===== src/rtl/alu_pkg.sv =====
// Shared ALU op encodings, LFSR polynomial and BIST state type.
// Used by the ALU itself and by its built-in self-test engine.
package alu_pkg;

   localparam logic [3:0]  ALU_AND   = 4'b0000;
   localparam logic [3:0]  ALU_OR    = 4'b0001;
   localparam logic [3:0]  ALU_ADD   = 4'b0010;
   localparam logic [3:0]  ALU_SUB   = 4'b0110;
   localparam logic [31:0] LFSR_POLY = 32'h8020_0003;

   typedef enum logic [1:0] {
      ST_IDLE  = 2'd0,
      ST_APPLY = 2'd1,
      ST_CHECK = 2'd2,
      ST_DONE  = 2'd3
   } bist_state_e;

   function automatic logic [31:0] lfsr_next(input logic [31:0] s);
      return (s >> 1) ^ (s[0] ? LFSR_POLY : 32'h0);
   endfunction

   // Ops are swept in the fixed order AND, OR, ADD, SUB.
   function automatic logic [3:0] op_at(input logic [1:0] idx);
      case (idx)
         2'd0:    return ALU_AND;
         2'd1:    return ALU_OR;
         2'd2:    return ALU_ADD;
         default: return ALU_SUB;
      endcase
   endfunction

   function automatic logic [31:0] alu_result(input logic [3:0] op,
                                              input logic [31:0] a,
                                              input logic [31:0] b);
      case (op)
         ALU_AND: return a & b;
         ALU_OR:  return a | b;
         ALU_ADD: return a + b;
         ALU_SUB: return a - b;
         default: return 32'h0;
      endcase
   endfunction

endpackage


===== src/rtl/alu_bist_if.sv =====
// Operand/control bus between the self-test engine (master) and the ALU (slave).
interface alu_bist_if;
   logic [3:0]  alu_control_op_o;
   logic [31:0] a_num_o;
   logic [31:0] b_num_o;
   logic [31:0] c_num_i;
   logic        zero_i;

   modport master (
      output alu_control_op_o, a_num_o, b_num_o,
      input  c_num_i, zero_i
   );

   modport slave (
      input  alu_control_op_o, a_num_o, b_num_o,
      output c_num_i, zero_i
   );
endinterface


===== src/rtl/lfsr32.sv =====
// 32-bit right-shift Galois LFSR with seed load; a zero seed is forced to 1.
// Latency: value updates on the edge after load/step. No backpressure.
module lfsr32
   import alu_pkg::*;
(
   input  logic        clk_i,
   input  logic        rst_ni,
   input  logic        load_i,
   input  logic [31:0] seed_i,
   input  logic        step_i,
   output logic [31:0] value_o
);

   always_ff @(posedge clk_i or negedge rst_ni) begin
      if (!rst_ni) begin
         value_o <= 32'h0;
      end else if (load_i) begin
         value_o <= (seed_i == 32'h0) ? 32'h1 : seed_i;
      end else if (step_i) begin
         value_o <= lfsr_next(value_o);
      end
   end

endmodule


===== src/rtl/alu_bist.sv =====
// ALU self-test: sweeps LFSR operand pairs through AND/OR/ADD/SUB and counts mismatches.
// Latency: 2 cycles per op, 8 per vector, done 8*NUM_VECTORS edges after start.
// Backpressure: none; start is ignored while a run is in progress.
module alu_bist
   import alu_pkg::*;
#(
   parameter int unsigned NUM_VECTORS = 1000,
   parameter logic [31:0] SEED_A      = 32'hACE1_2468,
   parameter logic [31:0] SEED_B      = 32'h1357_BDF0
) (
   input  logic        clk_i,
   input  logic        rst_ni,
   input  logic        start_i,
   alu_bist_if.master  alu,
   output logic        busy_o,
   output logic        done_o,
   output logic        pass_o,
   output logic [15:0] error_count_o,
   output logic [3:0]  fail_op_o,
   output logic [31:0] fail_a_o,
   output logic [31:0] fail_b_o
);

   localparam logic [15:0] LAST_VEC = 16'(NUM_VECTORS - 1);

   bist_state_e state_q, state_d;
   logic [3:0]  op_q;
   logic [1:0]  op_idx_q;
   logic [15:0] vec_cnt_q;
   logic        fail_seen_q;
   logic [31:0] a_val, b_val;

   logic        load_run, step_lfsr, check_en, advance_op, run_end;
   logic [31:0] expected;
   logic        mismatch;
   logic [15:0] err_next;

   lfsr32 u_lfsr_a (
      .clk_i   (clk_i),
      .rst_ni  (rst_ni),
      .load_i  (load_run),
      .seed_i  (SEED_A),
      .step_i  (step_lfsr),
      .value_o (a_val)
   );

   lfsr32 u_lfsr_b (
      .clk_i   (clk_i),
      .rst_ni  (rst_ni),
      .load_i  (load_run),
      .seed_i  (SEED_B),
      .step_i  (step_lfsr),
      .value_o (b_val)
   );

   assign alu.alu_control_op_o = op_q;
   assign alu.a_num_o          = a_val;
   assign alu.b_num_o          = b_val;

   // Response compare only feeds registers, never an output directly.
   assign expected = alu_result(op_q, a_val, b_val);
   assign mismatch = (alu.c_num_i != expected) || (alu.zero_i != (expected == 32'h0));
   assign err_next = (mismatch && (error_count_o != 16'hFFFF)) ? error_count_o + 16'd1
                                                                : error_count_o;

   always_ff @(posedge clk_i or negedge rst_ni) begin
      if (!rst_ni) state_q <= ST_IDLE;
      else         state_q <= state_d;
   end

   always_comb begin
      state_d    = state_q;
      load_run   = 1'b0;
      step_lfsr  = 1'b0;
      check_en   = 1'b0;
      advance_op = 1'b0;
      run_end    = 1'b0;
      case (state_q)
         ST_IDLE, ST_DONE: begin
            if (start_i) begin
               load_run = 1'b1;
               state_d  = ST_APPLY;
            end
         end
         ST_APPLY: state_d = ST_CHECK;
         ST_CHECK: begin
            check_en = 1'b1;
            if (op_idx_q != 2'd3) begin
               advance_op = 1'b1;
               state_d    = ST_APPLY;
            end else if (vec_cnt_q == LAST_VEC) begin
               run_end = 1'b1;
               state_d = ST_DONE;
            end else begin
               step_lfsr = 1'b1;
               state_d   = ST_APPLY;
            end
         end
         default: state_d = ST_IDLE;
      endcase
   end

   always_ff @(posedge clk_i or negedge rst_ni) begin
      if (!rst_ni) begin
         op_q          <= ALU_AND;
         op_idx_q      <= 2'd0;
         vec_cnt_q     <= 16'd0;
         fail_seen_q   <= 1'b0;
         busy_o        <= 1'b0;
         done_o        <= 1'b0;
         pass_o        <= 1'b0;
         error_count_o <= 16'd0;
         fail_op_o     <= 4'd0;
         fail_a_o      <= 32'h0;
         fail_b_o      <= 32'h0;
      end else begin
         if (load_run) begin
            op_q          <= ALU_AND;
            op_idx_q      <= 2'd0;
            vec_cnt_q     <= 16'd0;
            fail_seen_q   <= 1'b0;
            busy_o        <= 1'b1;
            done_o        <= 1'b0;
            pass_o        <= 1'b0;
            error_count_o <= 16'd0;
            fail_op_o     <= 4'd0;
            fail_a_o      <= 32'h0;
            fail_b_o      <= 32'h0;
         end
         if (check_en) begin
            error_count_o <= err_next;
            if (mismatch && !fail_seen_q) begin
               fail_seen_q <= 1'b1;
               fail_op_o   <= op_q;
               fail_a_o    <= a_val;
               fail_b_o    <= b_val;
            end
         end
         if (advance_op) begin
            op_idx_q <= op_idx_q + 2'd1;
            op_q     <= op_at(op_idx_q + 2'd1);
         end
         if (step_lfsr) begin
            op_idx_q  <= 2'd0;
            op_q      <= ALU_AND;
            vec_cnt_q <= vec_cnt_q + 16'd1;
         end
         if (run_end) begin
            busy_o <= 1'b0;
            done_o <= 1'b1;
            pass_o <= (err_next == 16'd0);
         end
      end
   end

endmodule

===== src/flat_wrapper.sv =====
// flat-port wrapper written by rule: the top's interface ports become plain ports
module alu_bist_flat import alu_pkg::*;
#(
   parameter int unsigned NUM_VECTORS = 1000,
   parameter logic [31:0] SEED_A      = 32'hACE1_2468,
   parameter logic [31:0] SEED_B      = 32'h1357_BDF0
)
  (clk_i, rst_ni, start_i, busy_o, done_o, pass_o, error_count_o, fail_op_o, fail_a_o, fail_b_o, alu_alu_control_op_o, alu_a_num_o, alu_b_num_o, alu_c_num_i, alu_zero_i);
  alu_bist_if alu_i ();
  input  logic clk_i;
  input  logic rst_ni;
  input  logic start_i;
  output logic busy_o;
  output logic done_o;
  output logic pass_o;
  output logic [15:0] error_count_o;
  output logic [3:0] fail_op_o;
  output logic [31:0] fail_a_o;
  output logic [31:0] fail_b_o;
  output wire logic [$bits(alu_i.alu_control_op_o)-1:0] alu_alu_control_op_o;
  output wire logic [$bits(alu_i.a_num_o)-1:0] alu_a_num_o;
  output wire logic [$bits(alu_i.b_num_o)-1:0] alu_b_num_o;
  input wire logic [$bits(alu_i.c_num_i)-1:0] alu_c_num_i;
  input wire logic [$bits(alu_i.zero_i)-1:0] alu_zero_i;
  assign alu_alu_control_op_o = alu_i.alu_control_op_o;
  assign alu_a_num_o = alu_i.a_num_o;
  assign alu_b_num_o = alu_i.b_num_o;
  assign alu_i.c_num_i = alu_c_num_i;
  assign alu_i.zero_i = alu_zero_i;
  alu_bist #(.NUM_VECTORS(NUM_VECTORS), .SEED_A(SEED_A), .SEED_B(SEED_B)) u_core (.clk_i(clk_i), .rst_ni(rst_ni), .start_i(start_i), .alu(alu_i), .busy_o(busy_o), .done_o(done_o), .pass_o(pass_o), .error_count_o(error_count_o), .fail_op_o(fail_op_o), .fail_a_o(fail_a_o), .fail_b_o(fail_b_o));
endmodule

===== config.mk =====
export PLATFORM = asap7
export DESIGN_NAME = alu_bist_flat
export DESIGN_NICKNAME = d
export VERILOG_FILES = /design/src/rtl/alu_pkg.sv /design/src/rtl/alu_bist_if.sv /design/src/rtl/lfsr32.sv /design/src/rtl/alu_bist.sv /design/src/flat_wrapper.sv
export SDC_FILE = /design/constraint.sdc
export NUM_CORES = 1
export LEC_CHECK = 0
export ABC_AREA = 1
export BUFFER_PORTS_ARGS = -buffer_cell BUFx2_ASAP7_75t_R
export CORE_MARGIN = 2
export CORE_UTILIZATION = 65
export CORNER = BC
export CTS_CLUSTER_DIAMETER = 5
export DETAILED_ROUTE_END_ITERATION = 12
export PLACE_DENSITY = 0.88
export SYNTH_ARGS = -nofsm -noshare
export SYNTH_HDL_FRONTEND = slang
export SYNTH_SLANG_ARGS = --single-unit

===== constraint.sdc =====
# times in ps, capacitances in fF
create_clock -name clk_i -period 990 [get_ports clk_i]
set_clock_uncertainty 5 [all_clocks]
set_input_delay 49.5 -clock clk_i [delete_from_list [all_inputs] [get_ports clk_i]]
set_output_delay 49.5 -clock clk_i [all_outputs]
set_load 0.5 [all_outputs]

===== asap7_excerpts/config.mk =====
# From asap7/config.mk (excerpt)
# The design's config.mk overrides what is set with ?=.
export DONT_USE_CELLS          = *x1p*_ASAP7* *xp*_ASAP7*
export DONT_USE_CELLS          += SDF* ICG*
export IO_PLACER_H             ?= M4
export IO_PLACER_V             ?= M5
export PLACE_DENSITY ?= 0.60
export MIN_ROUTING_LAYER       ?= M2
export MIN_CLK_ROUTING_LAYER   ?= M4
export MAX_ROUTING_LAYER       ?= M7

===== asap7_excerpts/tech.lef =====
# From asap7/lef/asap7_tech_1x_201209.lef (excerpt)
LAYER M1
  TYPE ROUTING ;
  DIRECTION VERTICAL ;
  PITCH 0.036 ;
  WIDTH 0.018 ;
END M1
LAYER M2
  TYPE ROUTING ;
  DIRECTION HORIZONTAL ;
  WIDTH 0.018 ;
  PITCH 0.045 0.036 ;
END M2
LAYER M3
  TYPE ROUTING ;
  DIRECTION VERTICAL ;
  PITCH 0.036 ;
  WIDTH 0.018 ;
END M3
LAYER M4
  TYPE ROUTING ;
  DIRECTION HORIZONTAL ;
  PITCH 0.048 ;
  WIDTH 0.024 ;
END M4
LAYER M5
  TYPE ROUTING ;
  DIRECTION VERTICAL ;
  PITCH 0.048 ;
  WIDTH 0.024 ;
END M5
LAYER M6
  TYPE ROUTING ;
  DIRECTION HORIZONTAL ;
  PITCH 0.064 ;
  WIDTH 0.032 ;
END M6
LAYER M7
  TYPE ROUTING ;
  DIRECTION VERTICAL ;
  PITCH 0.064 ;
  WIDTH 0.032 ;
  TYPE ROUTING ;
  DIRECTION VERTICAL ;
END M7
# From asap7/lef/asap7sc7p5t_28_R_1x_220121a.lef (excerpt)
SITE asap7sc7p5t
  CLASS CORE ;
  SIZE 0.054 BY 0.270 ;
END asap7sc7p5t

===== asap7_excerpts/setRC.tcl =====
# From asap7/setRC.tcl (excerpt)
# kohm/um and fF/um, for estimates until the routed wires are extracted.
set_layer_rc -layer M2 -resistance 4.62311E-02 -capacitance 1.84542E-01
set_layer_rc -layer M3 -resistance 3.63251E-02 -capacitance 1.53955E-01
set_layer_rc -layer M4 -resistance 2.03083E-02 -capacitance 1.89434E-01
set_layer_rc -layer M5 -resistance 1.93005E-02 -capacitance 1.71593E-01
set_layer_rc -layer M6 -resistance 1.18619E-02 -capacitance 1.76146E-01
set_layer_rc -layer M7 -resistance 1.25311E-02 -capacitance 1.47030E-01
set_wire_rc -signal -resistance 3.23151E-02 -capacitance 1.73323E-01
set_wire_rc -clock -resistance 5.13971E-02 -capacitance 1.44549E-01

===== asap7_excerpts/cells.lib =====
/* An excerpt, not the whole library; the values are those that the flow read. It holds, for a
   selection of cell families, the type with the most instances after synthesis (run 1). It also
   covers part of the worst setup path after synthesis (run 1). Some of that path's arcs have their
   delay table, with only the index points near the path's slews and loads. The other tables are
   samples, cut to their first index points. All files have the units and conditions of the first.
   Everything else is left out. */
/* asap7/lib/NLDM/asap7sc7p5t_AO_RVT_FF_nldm_211120.lib.gz */
library (asap7sc7p5t_AO_RVT_FF_nldm_211120) {
  delay_model : table_lookup;
  capacitive_load_unit (1,ff);
  leakage_power_unit : "1pW";
  time_unit : "1ps";
  voltage_unit : "1V";
  nom_temperature : 0;
  nom_voltage : 0.77;
  operating_conditions (PVT_0P77V_0C) {
    process : 1;
    temperature : 0;
    voltage : 0.77;
  }
  lu_table_template (delay_template_7x7_x1) {
    variable_1 : input_net_transition;
    variable_2 : total_output_net_capacitance;
  }
  cell (AO21x2_ASAP7_75t_R) {
    area : 0.10206;
    pin (Y) {
      direction : output;
      function : "(A1 * A2) + (B)";
      max_capacitance : 92.16;
      timing () {
        related_pin : "A2";
        timing_sense : positive_unate;
        timing_type : combinational;
        cell_rise (delay_template_7x7_x1) {
          index_1 ("10, 20");
          index_2 ("1.44, 2.88, 5.76");
          values ( \
            "16.5757, 19.0694, 23.4483", \
            "19.1779, 21.6981, 26.057" \
          );
        }
      }
    }
    pin (A1) {
      direction : input;
      capacitance : 0.619635;
    }
    pin (A2) {
      direction : input;
      capacitance : 0.635558;
    }
    pin (B) {
      direction : input;
      capacitance : 0.635811;
    }
  }
}
/* asap7/lib/NLDM/asap7sc7p5t_INVBUF_RVT_FF_nldm_220122.lib.gz */
library (asap7sc7p5t_INVBUF_RVT_FF_nldm_211120) {
  lu_table_template (delay_template_7x7_x1) {
    variable_1 : input_net_transition;
    variable_2 : total_output_net_capacitance;
  }
  cell (BUFx3_ASAP7_75t_R) {
    area : 0.08748;
    pin (Y) {
      direction : output;
      function : "A";
      max_capacitance : 92.16;
      timing () {
        related_pin : "A";
        timing_sense : positive_unate;
        timing_type : combinational;
        cell_fall (delay_template_7x7_x1) {
          index_1 ("20, 40, 80");
          index_2 ("11.52, 23.04, 46.08");
          values ( \
            "26.0084, 35.091, 52.977", \
            "30.9357, 40.0614, 57.9568", \
            "37.8172, 47.0131, 64.9496" \
          );
        }
      }
    }
    pin (A) {
      direction : input;
      capacitance : 0.693513;
    }
  }
  cell (INVx1_ASAP7_75t_R) {
    area : 0.04374;
    leakage_power () {
      value : 32.6162;
    }
    pin (Y) {
      direction : output;
      function : "!A";
      max_capacitance : 46.08;
    }
    pin (A) {
      direction : input;
      capacitance : 0.683716;
    }
  }
  cell (INVx3_ASAP7_75t_R) {
    area : 0.0729;
    pin (Y) {
      direction : output;
      function : "!A";
      max_capacitance : 92.16;
      timing () {
        related_pin : "A";
        timing_sense : negative_unate;
        timing_type : combinational;
        cell_rise (delay_template_7x7_x1) {
          index_1 ("20, 40");
          index_2 ("2.88, 5.76");
          values ( \
            "9.47072, 13.0249", \
            "12.661, 17.4437" \
          );
        }
      }
    }
    pin (A) {
      direction : input;
      capacitance : 1.95945;
    }
  }
}
/* asap7/lib/NLDM/asap7sc7p5t_SIMPLE_RVT_FF_nldm_211120.lib.gz */
library (asap7sc7p5t_SIMPLE_RVT_FF_nldm_250407) {
  lu_table_template (delay_template_7x7) {
    variable_1 : input_net_transition;
    variable_2 : total_output_net_capacitance;
  }
  power_lut_template (power_template_7x7) {
    variable_1 : input_transition_time;
    variable_2 : total_output_net_capacitance;
  }
  cell (NAND2x1_ASAP7_75t_R) {
    area : 0.08748;
    cell_leakage_power : 73.0228;
    leakage_power () {
      value : 73.0228;
    }
    pin (Y) {
      direction : output;
      function : "(!A) + (!B)";
      max_capacitance : 46.08;
      internal_power () {
        related_pin : "B";
        rise_power (power_template_7x7) {
          index_1 ("5, 10");
          index_2 ("0.72, 1.44");
          values ( \
            "0.258992, 0.283162", \
            "0.236216, 0.257186" \
          );
        }
      }
    }
    pin (A) {
      direction : input;
      capacitance : 1.07898;
    }
    pin (B) {
      direction : input;
      capacitance : 1.08055;
    }
  }
  cell (NAND2x2_ASAP7_75t_R) {
    area : 0.1458;
    pin (Y) {
      direction : output;
      function : "(!A) + (!B)";
      max_capacitance : 92.16;
      timing () {
        related_pin : "A";
        timing_sense : negative_unate;
        timing_type : combinational;
        cell_rise (delay_template_7x7) {
          index_1 ("5, 10, 20");
          index_2 ("2.88, 5.76, 11.52, 23.04");
          values ( \
            "9.71987, 13.6363, 21.3366, 36.6264", \
            "11.3785, 15.3199, 23.0438, 38.3531", \
            "14.6549, 18.7669, 26.515, 41.8539" \
          );
        }
      }
    }
    pin (A) {
      direction : input;
      capacitance : 2.09909;
    }
    pin (B) {
      direction : input;
      capacitance : 2.22176;
    }
  }
  cell (NOR2x1_ASAP7_75t_R) {
    area : 0.08748;
    cell_leakage_power : 45.8729;
    leakage_power () {
      value : 45.8729;
    }
    pin (Y) {
      direction : output;
      function : "(!A * !B)";
      max_capacitance : 46.08;
      timing () {
        related_pin : "B";
        timing_sense : negative_unate;
        timing_type : combinational;
        cell_fall (delay_template_7x7) {
          index_1 ("5, 10, 20, 40");
          index_2 ("1.44, 2.88, 5.76");
          values ( \
            "7.58798, 11.061, 17.8188", \
            "9.07232, 12.5792, 19.3799", \
            "11.4265, 15.6103, 22.5113", \
            "14.5169, 20.0074, 28.5541" \
          );
        }
      }
      internal_power () {
        related_pin : "B";
        rise_power (power_template_7x7) {
          index_1 ("5, 10, 20");
          index_2 ("0.72, 1.44");
          values ( \
            "0.582777, 0.596245", \
            "0.567803, 0.578972", \
            "0.565157, 0.570824" \
          );
        }
      }
    }
    pin (A) {
      direction : input;
      capacitance : 1.08944;
    }
    pin (B) {
      direction : input;
      capacitance : 1.10419;
    }
  }
  cell (OR4x2_ASAP7_75t_R) {
    area : 0.11664;
    pin (Y) {
      direction : output;
      function : "(A) + (B) + (C) + (D)";
      max_capacitance : 92.16;
      timing () {
        related_pin : "A";
        timing_sense : positive_unate;
        timing_type : combinational;
        cell_fall (delay_template_7x7) {
          index_1 ("5, 10, 20, 40");
          index_2 ("5.76, 11.52, 23.04");
          values ( \
            "36.4404, 45.0127, 59.8455", \
            "37.4677, 46.0599, 60.8753", \
            "40.0703, 48.6542, 63.4762", \
            "45.665, 54.2559, 69.1126" \
          );
        }
      }
    }
    pin (A) {
      direction : input;
      capacitance : 0.656953;
    }
    pin (B) {
      direction : input;
      capacitance : 0.61397;
    }
    pin (C) {
      direction : input;
      capacitance : 0.611683;
    }
    pin (D) {
      direction : input;
      capacitance : 0.629715;
    }
  }
  cell (XOR2x2_ASAP7_75t_R) {
    area : 0.16038;
    pin (Y) {
      direction : output;
      function : "(A * !B) + (!A * B)";
      max_capacitance : 92.16;
      timing () {
        related_pin : "A";
        timing_sense : non_unate;
        timing_type : combinational;
        cell_rise (delay_template_7x7) {
          index_1 ("10, 20, 40, 80");
          index_2 ("1.44, 2.88, 5.76");
          values ( \
            "24.9618, 27.5928, 32.0635", \
            "27.5547, 30.1879, 34.6614", \
            "31.3886, 34.001, 38.463", \
            "37.0121, 39.6316, 44.0942" \
          );
        }
      }
    }
    pin (A) {
      direction : input;
      capacitance : 0.995826;
    }
    pin (B) {
      direction : input;
      capacitance : 1.08174;
    }
  }
}

======== Word-level counts from Yosys, hierarchy flattened ========
Index checks and enable logic that the tools add are counted.
word-level totals
  register bits ........................... 176
  output and inout port bits .............. 155
operators by class
  $add $sub $neg .......................... 5
  mux-type cells .......................... 50
  reductions and logical operators ........ 14
  equality and inequality tests ........... 14
  bitwise gates (word level) .............. 4
operators with widths
  kind                     number
  $mux W32                 12
  $pmux W32 S4             1
  $mux W16                 4
  $xor A31 B32 Y32         2
  $add A16 B1 Y16 const B  2
  $add A32 B32 Y32         1
  $and A32 B32 Y32         1
  $logic_not A32 Y1        1
  $ne A32 B32 Y1           1
  $or A32 B32 Y32          1
  $sub A32 B32 Y32         1
  $mux W4                  6
  $mux W1                  19
  $eq A16 B10 Y1 const B   1
  $logic_not A16 Y1        1
  $ne A16 B16 Y1 const B   1
  $mux W2                  6
  $pmux W3 S3              1
  $eq A2 B2 Y1 const B     3
  $pmux W2 S3              1
  $reduce_bool A2 Y1       3
  $eq A2 B1 Y1 const B     2
  $eq A4 B1 Y1 const B     1
  $eq A4 B2 Y1 const B     1
  11 further kinds         14

======== Logic depth before layout (Yosys ltp) ========
Gate-level depths: netlist (run 1).
  depth in word-level cells ............... 9
  mapped depth ............................ 31
  depth with buffers taken out ............ 30

======== Hierarchy ========
Synthesis (run 1) repeated with hierarchy kept, for this count alone.
second synthesis, totals
  cell total of the unflattened synthesis .. 2174
  area total of the unflattened synthesis .. 254.450 sq um
modules (own cells, without submodules)
  module    sequential area each (sq um)  cells an instance  instances  area each (sq um)
  alu_bist  41.699                        1820               1          203.216
  lfsr32    12.131                        177                2          25.617

======== Worst setup path after synthesis (run 1) ========
OpenSTA, ideal clock, no wires.
  path type ............................... register to register
  from .................................... reg u_core.u_lfsr_b.value_o[0]
  to ...................................... reg u_core.fail_b_o[18]
  cell stages (with the launch flop) ...... 28
  arrival time ............................ 521.5 ps
  setup time .............................. 14.7 ps
  path slack .............................. 448.8 ps
  required time ........................... 970.3 ps
  clock period less this slack ............ 541.2 ps
  path through ............................ DFFASRHQNx1 > BUFx6f > NAND2x2 > NOR2x2 > BUFx3 > NAND3x1 > OAI21x1 > XOR2x2 > XOR2x2 > NAND2x1 > NOR2x1 > INVx1 > OAI21x1 > NOR2x1 > OAI21x1 > XOR2x2 > OAI21x1 > XOR2x2 > NOR2x1 > NAND2x1 > NOR2x1 > NAND2x2 > NOR2x1 > OR4x2 > INVx3 > BUFx6f > BUFx4f > AO21x2
between the ends
  word-level cells in the longest chain between the ends .. 8
  elaborated cells on any way between the ends .. 12
  those cells by class .................... add/sub: 2; eq/ne: 2; mux: 3; bitwise: 2; reduce/logical: 3
ends and longest elaborated chain
  item                                      line             text
  start: declaration                        lfsr32.sv:11     output logic [31:0] value_o
  start signal: assignment                  lfsr32.sv:18     value_o <= (seed_i == 32'h0) ? 32'h1 : seed_i;
  start signal: assignment                  lfsr32.sv:20     value_o <= lfsr_next(value_o);
  $sub A32 B32 Y32 (tied with other cells)  alu_pkg.sv:39    ALU_SUB: return a - b;
  $pmux W32 S4 (*)                          alu_pkg.sv:35    case (op)
  $logic_not A32 Y1                         alu_bist.sv:62   assign mismatch = (alu.c_num_i != expected) || (alu.zero_i != (expected == 32'h0));
  $ne A1 B1 Y1                              alu_bist.sv:62
  $logic_or A1 B1 Y1 (*)                    alu_bist.sv:62
  $logic_and A1 B1 Y1 (*)                   alu_bist.sv:132  if (mismatch && !fail_seen_q) begin
  $mux W32 (*)                              alu_bist.sv:132
  $mux W32 (*)                              alu_bist.sv:130  if (check_en) begin
  end signal: assignment                    alu_bist.sv:136  fail_b_o <= b_val;
  end: declaration                          alu_bist.sv:21   output logic [31:0] fail_b_o
Mark *: on every way between the ends. The rest lies on a longest branch, timed or not.
A chain may end at the register's enable or synchronous reset.

======== Final worst setup path (run 1) ========
  from .................................... reg u_core.op_q[0] (netlist: u_core.alu.alu_control_op_o[0])
  to ...................................... reg u_core.fail_b_o[18]
between the ends
  word-level cells in the longest chain between the ends .. 8
  elaborated cells on any way between the ends .. 12
  those cells by class .................... eq/ne: 5; mux: 3; reduce/logical: 4
ends and longest elaborated chain
  item                                  line             text
  start: declaration                    alu_bist.sv:27   logic [3:0] op_q;
  start signal: assignment              alu_bist.sv:141  op_q <= op_at(op_idx_q + 2'd1);
  $eq A4 B3 Y1 (tied with other cells)  alu_pkg.sv:35
  $pmux W32 S4 (*)                      alu_pkg.sv:35
  $logic_not A32 Y1                     alu_bist.sv:62
  $ne A1 B1 Y1                          alu_bist.sv:62
  $logic_or A1 B1 Y1 (*)                alu_bist.sv:62
  $logic_and A1 B1 Y1 (*)               alu_bist.sv:132
  $mux W32 (*)                          alu_bist.sv:132
  $mux W32 (*)                          alu_bist.sv:130
Marked as above.

======== The excerpt's cells in the synthesized netlist (run 1) ========
cells by type
  cell                           number  total area (sq um)
  INVx1                          327     14.303
  NOR2x1                         248     21.695
  NAND2x1                        197     17.234
  XOR2x2                         69      11.066
  AO21x2                         17      1.735
  BUFx3                          14      1.225
  NAND2x2                        9       1.312
  INVx3                          3       0.219
  OR4x2                          1       0.117
  types not in the excerpt (35)  1026    160.001
  total                          1911    228.906

======== Cell delays on the worst setup path before layout (run 1) ========
OpenSTA, ideal clock, no wires.
start of the path
  path type ............................... register to register
  clock arrival at the launching flip-flop .. 0.0 ps
arcs
  cell              timing arc  transitions   input transition (ps)  fanout  load (fF)  arc delay (ps)  output arrival (ps)
  DFFASRHQNx1       CLK -> QN   rise -> fall  0.0                    1       1.33       38.3            38.3
  BUFx6f            A -> Y      fall -> fall  18.3                   10      10.58      19.8            58.1
  NAND2x2           A -> Y      fall -> rise  12.6                   6       9.02       20.6            78.8
  NOR2x2            A -> Y      rise -> fall  32.6                   7       8.06       23.1            101.8
  BUFx3             A -> Y      fall -> fall  29.0                   10      11.66      28.3            130.2
  NAND3x1           A -> Y      fall -> rise  22.6                   1       1.08       13.0            143.2
  OAI21x1           A2 -> Y     rise -> fall  22.9                   3       3.16       14.4            157.5
  XOR2x2            A -> Y      fall -> rise  22.6                   3       3.10       31.0            188.6
  XOR2x2            A -> Y      rise -> rise  14.1                   3       3.76       30.0            218.6
  NAND2x1           B -> Y      rise -> fall  16.2                   2       2.18       11.1            229.7
  NOR2x1            B -> Y      fall -> rise  15.7                   3       2.84       14.9            244.6
  INVx1             A -> Y      rise -> fall  21.3                   1       1.08       8.9             253.5
  [... 4 more ...]  n/a         n/a           n/a                    n/a     n/a        n/a             n/a
  OAI21x1           A2 -> Y     rise -> fall  8.2                    2       2.10       9.6             331.6
  XOR2x2            A -> Y      fall -> rise  15.8                   1       1.10       25.9            357.5
  NOR2x1            B -> Y      rise -> fall  8.1                    2       2.33       10.7            368.1
  NAND2x1           A -> Y      fall -> rise  16.0                   1       1.10       12.3            380.5
  NOR2x1            B -> Y      rise -> fall  13.8                   1       2.04       11.5            392.0
  NAND2x2           A -> Y      fall -> rise  14.7                   4       4.34       14.9            406.9
  NOR2x1            B -> Y      rise -> fall  19.4                   2       1.74       12.1            419.1
  OR4x2             A -> Y      fall -> fall  15.8                   6       5.83       39.1            458.1
  INVx3             A -> Y      fall -> rise  23.5                   5       5.69       13.7            471.9
  BUFx6f            A -> Y      rise -> rise  16.9                   10      7.25       17.0            488.8
  BUFx4f            A -> Y      rise -> rise  10.8                   10      6.35       16.8            505.7
  AO21x2            A2 -> Y     rise -> rise  12.7                   1       0.62       15.9            521.5
end of the path
  arrival time ............................ 521.5 ps
  required time ........................... 970.3 ps
  path slack .............................. 448.8 ps

==> results.yml, run 1 <==
pwr:
  clkPwrFrac_pct: 11.9
  power_mw: 1.984
  power.density_nw_per_um2: 7853
  internal_power_uw: 966.8
  switching_power_mw: 1.017
  p_sw_share_pct: 51.26
  pwr-share-seq_pct: 19.6
  pwr-share-comb_pct: 68.4
  power.leakage_nw: 143.0
  ir_drop_uv: 2800
place:
  gp_congestion: 0.6074
  port_buffers: 189
  dp_hpwl_um: 4512
cts:
  post-cts-setup-buffer-count: 0
  cts_hold_buf: 2
  clk_pin_slew_ps: 14
  htree_levels: 4
  cts_buffers: 17
  root_buffer: "BUFx4"
  clock_latency_ps: 67
  ctsResizeCount: 0
  cts_buffer_depth: 2
  clock_sinks: 174
  cts_tree: "done"
routing:
  drt_iter0_drc: 507
  routedWlPerCell_um: 2.440
  num_vias: 18011
  final_antenna_net_count: 0
  viasPerCell: 7.671
  drt-pass1-iter-count: 4
  drcViolationCount: 0
  finalWirelength_um: 5730
critical_path:
  critPathMaxStageDelay_ps: 95
  endpoint_kind: "flip-flop"
  critPathLaunchType: "flip-flop"
  crit_fanout: 68
  critPathArrivalTime_ps: 844
  critPathSlowestCell: "DFFASRHQNx1"
  cp.required_ps: 1035
  worst-r2r-cell-count: 29
  critical_path_class: "flip-flop to flip-flop"
  critical_path.most_common_cell: "NOR2x1"
final_layout:
  syn2layout_area_growth_pct: 10.37
  drive_gt1_share_pct: 21.11
  nNetsFinal: 2236
  n_antenna_cell: 0
global_routing:
  grt_max_degree: 124
  grt_overflow_total: 0
  grt.total_usage_pct: 13.22
  grt_pass1_vias: 16368
  grt_pass1_wl_um: 8751
timing:
  final.setup.tns_ps: 0
  tightest_slew_ps: 300.2
  period_share_pct: 80.75
  hold_violations: 2
  relSlewSlack_pct: 6.202
  rsz0062_at_grt: "false"
  max_freq_ghz: 1.251
  min_period_ps: 799.5
  fin_hold_ws_ps: -1.211
  setup_viol_count_final: 0
  finalMaxSlewViolations: 0
synthesis:
  ys_ff_latch: 174
  syn_inst: 1911
  ys.warnings.count: 1
  yosysUniqueCellTypes: 44
  seq_area_frac_synth_pct: 28.82
  syn-cell-area_um2: 228.9
  synth_area_per_cell_um2: 0.1198
die:
  ios: 191
  die_height_um: 22.77
  initial_core_util_pct: 66.73
  die_area_um2: 518.3
  fp.dieW_um: 22.77
  std_cell_rows: 68
  coreArea_um2: 343.0
min_path:
  hold_path.class: "primary input to asynchronous set/reset pin"
run:
  maxCapViolations: 0
outcome:
  violations: "hold timing"
  status: "complete, but fails checks"
[metrics by stage]
step	utilization (%)	area [µm²]	instances	hold slack [ps]	setup WS, ps
after floorplan	-	236.5	2084	27.60	448.8
after global placement	71.68	245.9	2314	34.29	229.9
after detailed placement	71.68	245.9	2314	34.14	217.3
after CTS	73.65	252.6	2348	1.358	212.1
after global routing	73.65	252.6	2348	0.2306	167.9
final	73.65	252.6	2348	-1.211	190.5
[cells by family after synthesis]
| kind of cell | after synthesis | share of synthesized area [%] |
|---|---|---|
| XOR/XNOR | 84 | 5.898 |
| AND/OR/NAND/NOR | 673 | 27.83 |
| flip-flops | 174 | 28.82 |
| other | 2 | 0.03822 |
| AO/OA/AOI/OAI | 509 | 25.20 |
| buffers and inverters | 440 | 10.53 |
| adder cells (fa/ha/maj) | 29 | 1.694 |
[power groups by stage]
stage,clock network [mW],registers (mW),logic (mW)
2_1_floorplan,0,0.349,1.20
3_3_place_gp,0,0.391,1.33
3_5_place_dp,0,0.393,1.35
5_1_grt,0.245,0.393,1.41
4_1_cts,0.237,0.388,1.35
6_report,0.237,0.390,1.36
[layer usage]
| layer | routed length, µm | vias up | global-route usage, % |
|---|---|---|---|
| M7 | 0 | - | 0 |
| M6 | 0 | 0 | 0 |
| M5 | 235 | 0 | 3.117 |
| M4 | 894 | 228 | 4.200 |
| M3 | 2891 | 1605 | 28.12 |
| M2 | 1708 | 9639 | 28.66 |
| M1 | - | 6539 | - |
[synth_stat cells, drive strengths merged]
cell	count	area, µm²
AND2	53	4.636
AND3	96	8.398
AND4	2	0.2041
AND5	1	0.1166
AO21	97	8.733
AO22	1	0.1312
AO32	45	5.249
AOI21	143	16.68
AOI211	2	0.3499
AOI22	31	4.520
BUF	101	9.010
DFFASRHQN	174	65.96
FA	1	0.2041
INV	339	15.09
MAJ	28	3.674
NAND2	206	18.55
NAND3	31	5.103
NOR2	253	22.42
NOR3	19	3.047
OA21	24	2.449
OA211	1	0.1166
OAI21	158	18.43
OAI22	7	1.021
OR2	3	0.2624
OR3	2	0.1750
OR4	3	0.3208
OR5	4	0.4666
TIEHI	1	0.04374
TIELO	1	0.04374
XNOR2	13	2.085
XOR2	71	11.42
[sequential cells by signal (all words and copies together) (netlist names)]
| signal | count |
|---|---|
| u_core.fail_a_o | 32 |
| u_core.fail_b_o | 32 |
| u_core.u_lfsr_a.value_o | 32 |
| u_core.u_lfsr_b.value_o | 32 |
| u_core.error_count_o | 16 |
| u_core.vec_cnt_q | 16 |
| u_core.fail_op_o | 4 |
| u_core.alu.alu_control_op_o | 3 |
| u_core.state_q | 2 |
| u_core.busy_o | 1 |
| u_core.done_o | 1 |
| u_core.fail_seen_q | 1 |
| u_core.op_idx_q | 1 |
| u_core.pass_o | 1 |
[layout make-up]
type	instances	area, µm²
Clock buffer	18	3.601
Clock inverter	14	3.018
Fill cell	1731	90.40
Inverter	339	15.10
Multi-Input combinational cell	1295	138.8
Sequential cell	174	65.96
Tap cell	136	3.966
Tie cell	175	7.655
Timing Repair Buffer	197	14.52
[cell usage in the layout, fill, tap and decap left out, types with 13 or more instances in the layout]
cell type,synthesis,layout
INVx1,327,326
NOR2x1,248,247
NAND2x1,197,197
BUFx2,59,190
DFFASRHQNx1,174,174
TIEHIx1,1,174
OAI21x1,158,158
AOI21x1,143,143
AND3x1,96,96
AO21x1,80,80
XOR2x2,69,69
AND2x2,53,53
AO32x1,45,45
AOI22x1,31,31
NAND3x1,30,30
MAJx2,28,28
OA21x2,24,24
NOR3x1,19,19
AO21x2,17,17
BUFx10,0,16
XNOR2x2,13,13
[worst paths after layout]
path | from | to | slack (ps)
max in group asynchronous | rst_ni | u_core.fail_a_o[18] | 828
min | rst_ni | u_core.error_count_o[11] | -1
min in group clk_i | start_i | u_core.state_q[0] | 4
min reg2reg | u_core.error_count_o[10] | u_core.error_count_o[10] | 35
max | u_core.alu.alu_control_op_o[0] | u_core.fail_b_o[18] | 191
max reg2reg | u_core.alu.alu_control_op_o[0] | u_core.fail_b_o[18] | 191
[critical path: cells and delay by family, from the launching register on]
kind                   cells  cell delay, ps
and+or+nand+nor           19             377
buffers and inverters      6             174
DFF                        1              95
AOI/OAI and AO/OA          4              79
No activity file was read; power rests on OpenSTA's default activity.
==> inputs of run 2 (changes only) <==
--- a/config.mk
+++ b/config.mk
@@ -8,11 +8,11 @@
 export ABC_AREA = 1
 export BUFFER_PORTS_ARGS = -buffer_cell BUFx2_ASAP7_75t_R
 export CORE_MARGIN = 2
-export CORE_UTILIZATION = 65
+export CORE_UTILIZATION = 55
 export CORNER = BC
 export CTS_CLUSTER_DIAMETER = 5
 export DETAILED_ROUTE_END_ITERATION = 12
-export PLACE_DENSITY = 0.88
+export PLACE_DENSITY = 0.8
 export SYNTH_ARGS = -nofsm -noshare
 export SYNTH_HDL_FRONTEND = slang
 export SYNTH_SLANG_ARGS = --single-unit
==> constraint.sdc (replaced) <==
# times in ps, capacitances in fF
create_clock -name clk_i -period 670 [get_ports clk_i]
set_clock_uncertainty 5 [all_clocks]
set_input_delay 33.5 -clock clk_i [delete_from_list [all_inputs] [get_ports clk_i]]
set_output_delay 33.5 -clock clk_i [all_outputs]
set_load 0.5 [all_outputs]
==> run 2 against run 1 <==
Effect of this change: register-to-register slack worse by 160 ps; first-iteration DRC count fell by 18%; sequential power increased by 45%; final area rose by 0.95%; the run still ends with hold timing unresolved; sequential share of layout area down 0.24 points; clock power grew 48%; global-route usage shrank 1.6 points; die area is 15% higher; clock-buffer cell count grew 1; utilization down 11 points; worst hold slack lost 0.34 ps; fmax up 24%.
==> results.yml, run 2 (synthesized netlist as in run 1, its figures left out) <==
final_layout:
  fill_cells: 2220
  drive_gt1_share_pct: 21.85
  syn2layout_area_growth_pct: 11.41
  regArea_um2: 65.96
  final_common_cell: "INVx1"
  final_util_pct: 62.87
  nNetsFinal: 2257
  layout_common_cells: "INVx1 (326), NOR2x1 (247), NAND2x1 (197)"
  n_antenna_cell: 0
  multiInputGateArea_um2: 138.8
critical_path:
  worst-r2r-cell-count: 24
  timing.rr.start: "u_core.u_lfsr_b.value_o[4]"
  worstPathCellList: "NAND2x1 -> NOR2x1 -> NAND2x2 -> OAI21x1 -> AO21x1 -> AOI21x1 -> NOR2x1 -> NAND2x1 -> NOR2x1 -> NAND2x1 -> NOR2x1 -> NOR2x1 -> OAI21x1 -> XOR2x2 -> OAI21x1 -> XOR2x2 -> NOR2x1 -> NAND2x1 -> NOR2x1 -> NAND2x2 -> NOR2x1 -> OR4x2 -> INVx3 -> AO21x2"
  critPathMaxStageDelay_ps: 73
  endpoint_kind: "flip-flop"
  critical_path.most_common_cell: "NOR2x1"
  cp.required_ps: 715
  critPathSlowestCell: "DFFASRHQNx1"
  crit_fanout: 68
  critical_path_class: "flip-flop to flip-flop"
  critPathArrivalTime_ps: 689
  r2r-end: "u_core.fail_b_o[13]"
  critPathLaunchType: "flip-flop"
  rrSetupSlack_ps: 26
timing:
  finalMaxSlewViolations: 0
  min_period_ps: 644.4
  final.setup.tns_ps: 0
  relSlewSlack_pct: 18.43
  setup_viol_count_final: 0
  max_freq_ghz: 1.552
  fin_hold_ws_ps: -1.552
  period_share_pct: 96.18
  tightest_slew_ps: 261.0
  rsz0062_at_grt: "false"
  hold_violations: 2
cts:
  cts_tree: "done"
  htree_levels: 4
  cts_buffer_depth: 2
  clk_pin_slew_ps: 14
  clock_latency_ps: 66
  clock_sinks: 174
  root_buffer: "BUFx4"
  cts_buffers: 17
pwr:
  ir_drop_uv: 5083
  power.leakage_nw: 145.5
  power.density_nw_per_um2: 11520
  p_sw_share_pct: 50.88
  internal_power_mw: 1.443
  pwr-share-seq_pct: 19.2
  pwr-share-comb_pct: 68.9
  clkPwrFrac_pct: 11.9
  switching_power_mw: 1.495
routing:
  viasPerCell: 7.493
  drt-pass1-iter-count: 5
  drt_iter0_drc: 415
  num_vias: 17842
  routedWlPerCell_um: 2.431
  final_antenna_net_count: 0
  drcViolationCount: 0
  finalWirelength_um: 5789
die:
  std_cell_rows: 74
  coreArea_um2: 405.7
  die_height_um: 24.40
  initial_core_util_pct: 56.43
  fp.dieW_um: 24.40
  die_area_um2: 595.4
  ios: 191
place:
  gp_congestion: 0.6229
  dp_hpwl_um: 4585
  port_buffers: 189
global_routing:
  grt_max_degree: 99
  grt_overflow_total: 0
  grt_pass1_wl_um: 8831
  grt.total_usage_pct: 11.61
  grt_pass1_vias: 16071
run:
  maxCapViolations: 0
min_path:
  hold_path.class: "primary input to asynchronous set/reset pin"
outcome:
  status: "complete, but fails checks"
  violations: "hold timing"
run 2: cell types whose count changed in the layout (fill, tap and decap cells not counted), sizes merged:
cell  previous run  this run
BUF            215       237
INV            346       345
run 2: repair_timing:
item | CTS | global route
gates resized for setup | 0 | 1
setup buffers | 0 | 8
hold buffers | 4 | 1
endpoints found under the setup margin | 0 | 24
endpoints found under the hold margin | 18 | 5
run 2: critical path, delay by kind of cell, from the launching register on:
kind / cells / cell delay [ps]
AO/OA/AOI/OAI: 6 / 128
XOR/XNOR: 2 / 53
buffers and inverters: 1 / 42
flip-flops: 1 / 73
AND/OR/NAND/NOR: 15 / 283
run 2: per-layer routing:
layer	share of wire [%]	global-route usage, %	up-vias	routed length, µm
M5	3.4	2.598	0	198
M3	51	24.56	1427	2934
M2	32	25.68	9659	1839
M4	14	3.515	175	816
M1	-	-	6581	-
M7	0	0	-	0
M6	0	0	0	0
run 2: power groups by stage:
stage | Combinational (mW) | Sequential (mW) | Clock [mW]
after detailed placement | 2.01 | 0.573 | 0
after floorplan | 1.77 | 0.516 | 0
after global routing | 2.11 | 0.570 | 0.366
after CTS | 2.01 | 0.565 | 0.353
final | 2.02 | 0.564 | 0.351
after global placement | 1.98 | 0.571 | 0
run 2: final cells by class:
class | count | area share, %
clock buffer | 19 | 1.481
tap | 148 | 1.692
multi-input combinational | 1295 | 54.43
tie | 175 | 3.001
sequential | 174 | 25.86
timing repair buffer | 218 | 6.472
inverter | 339 | 5.923
clock inverter | 13 | 1.138
run 2: how the worst max path moves through the flow:
stage / endpoint / cells after the start / from / slack, ps
after detailed placement: u_core.fail_b_o[17] / 25 / u_core.u_lfsr_b.value_o[7] / 35
after floorplan: u_core.fail_b_o[18] / 27 / u_core.u_lfsr_b.value_o[0] / 129
final: u_core.fail_b_o[13] / 24 / u_core.u_lfsr_b.value_o[4] / 26
after global routing: u_core.fail_b_o[17] / 26 / u_core.u_lfsr_b.value_o[1] / 7
after CTS: u_core.fail_b_o[18] / 25 / u_core.u_lfsr_b.value_o[7] / 32
after global placement: u_core.fail_b_o[12] / 25 / u_core.u_lfsr_b.value_o[7] / 43
run 2: per-stage QoR:
| step | power, mW | cells | setup WS, ps | instance area (µm²) | hold slack [ps] |
|---|---|---|---|---|---|
| global route | 3.049 | 2381 | 6.901 | 255.0 | 0.5986 |
| CTS | 2.930 | 2372 | 32.01 | 254.2 | 1.137 |
| global placement | 2.555 | 2336 | 43.00 | 247.2 | 34.21 |
| finish | 2.938 | 2381 | 25.57 | 255.0 | -1.552 |
| detailed placement | 2.579 | 2336 | 35.45 | 247.2 | 34.43 |
| floorplan | 2.288 | 2084 | 128.8 | 236.5 | 11.60 |
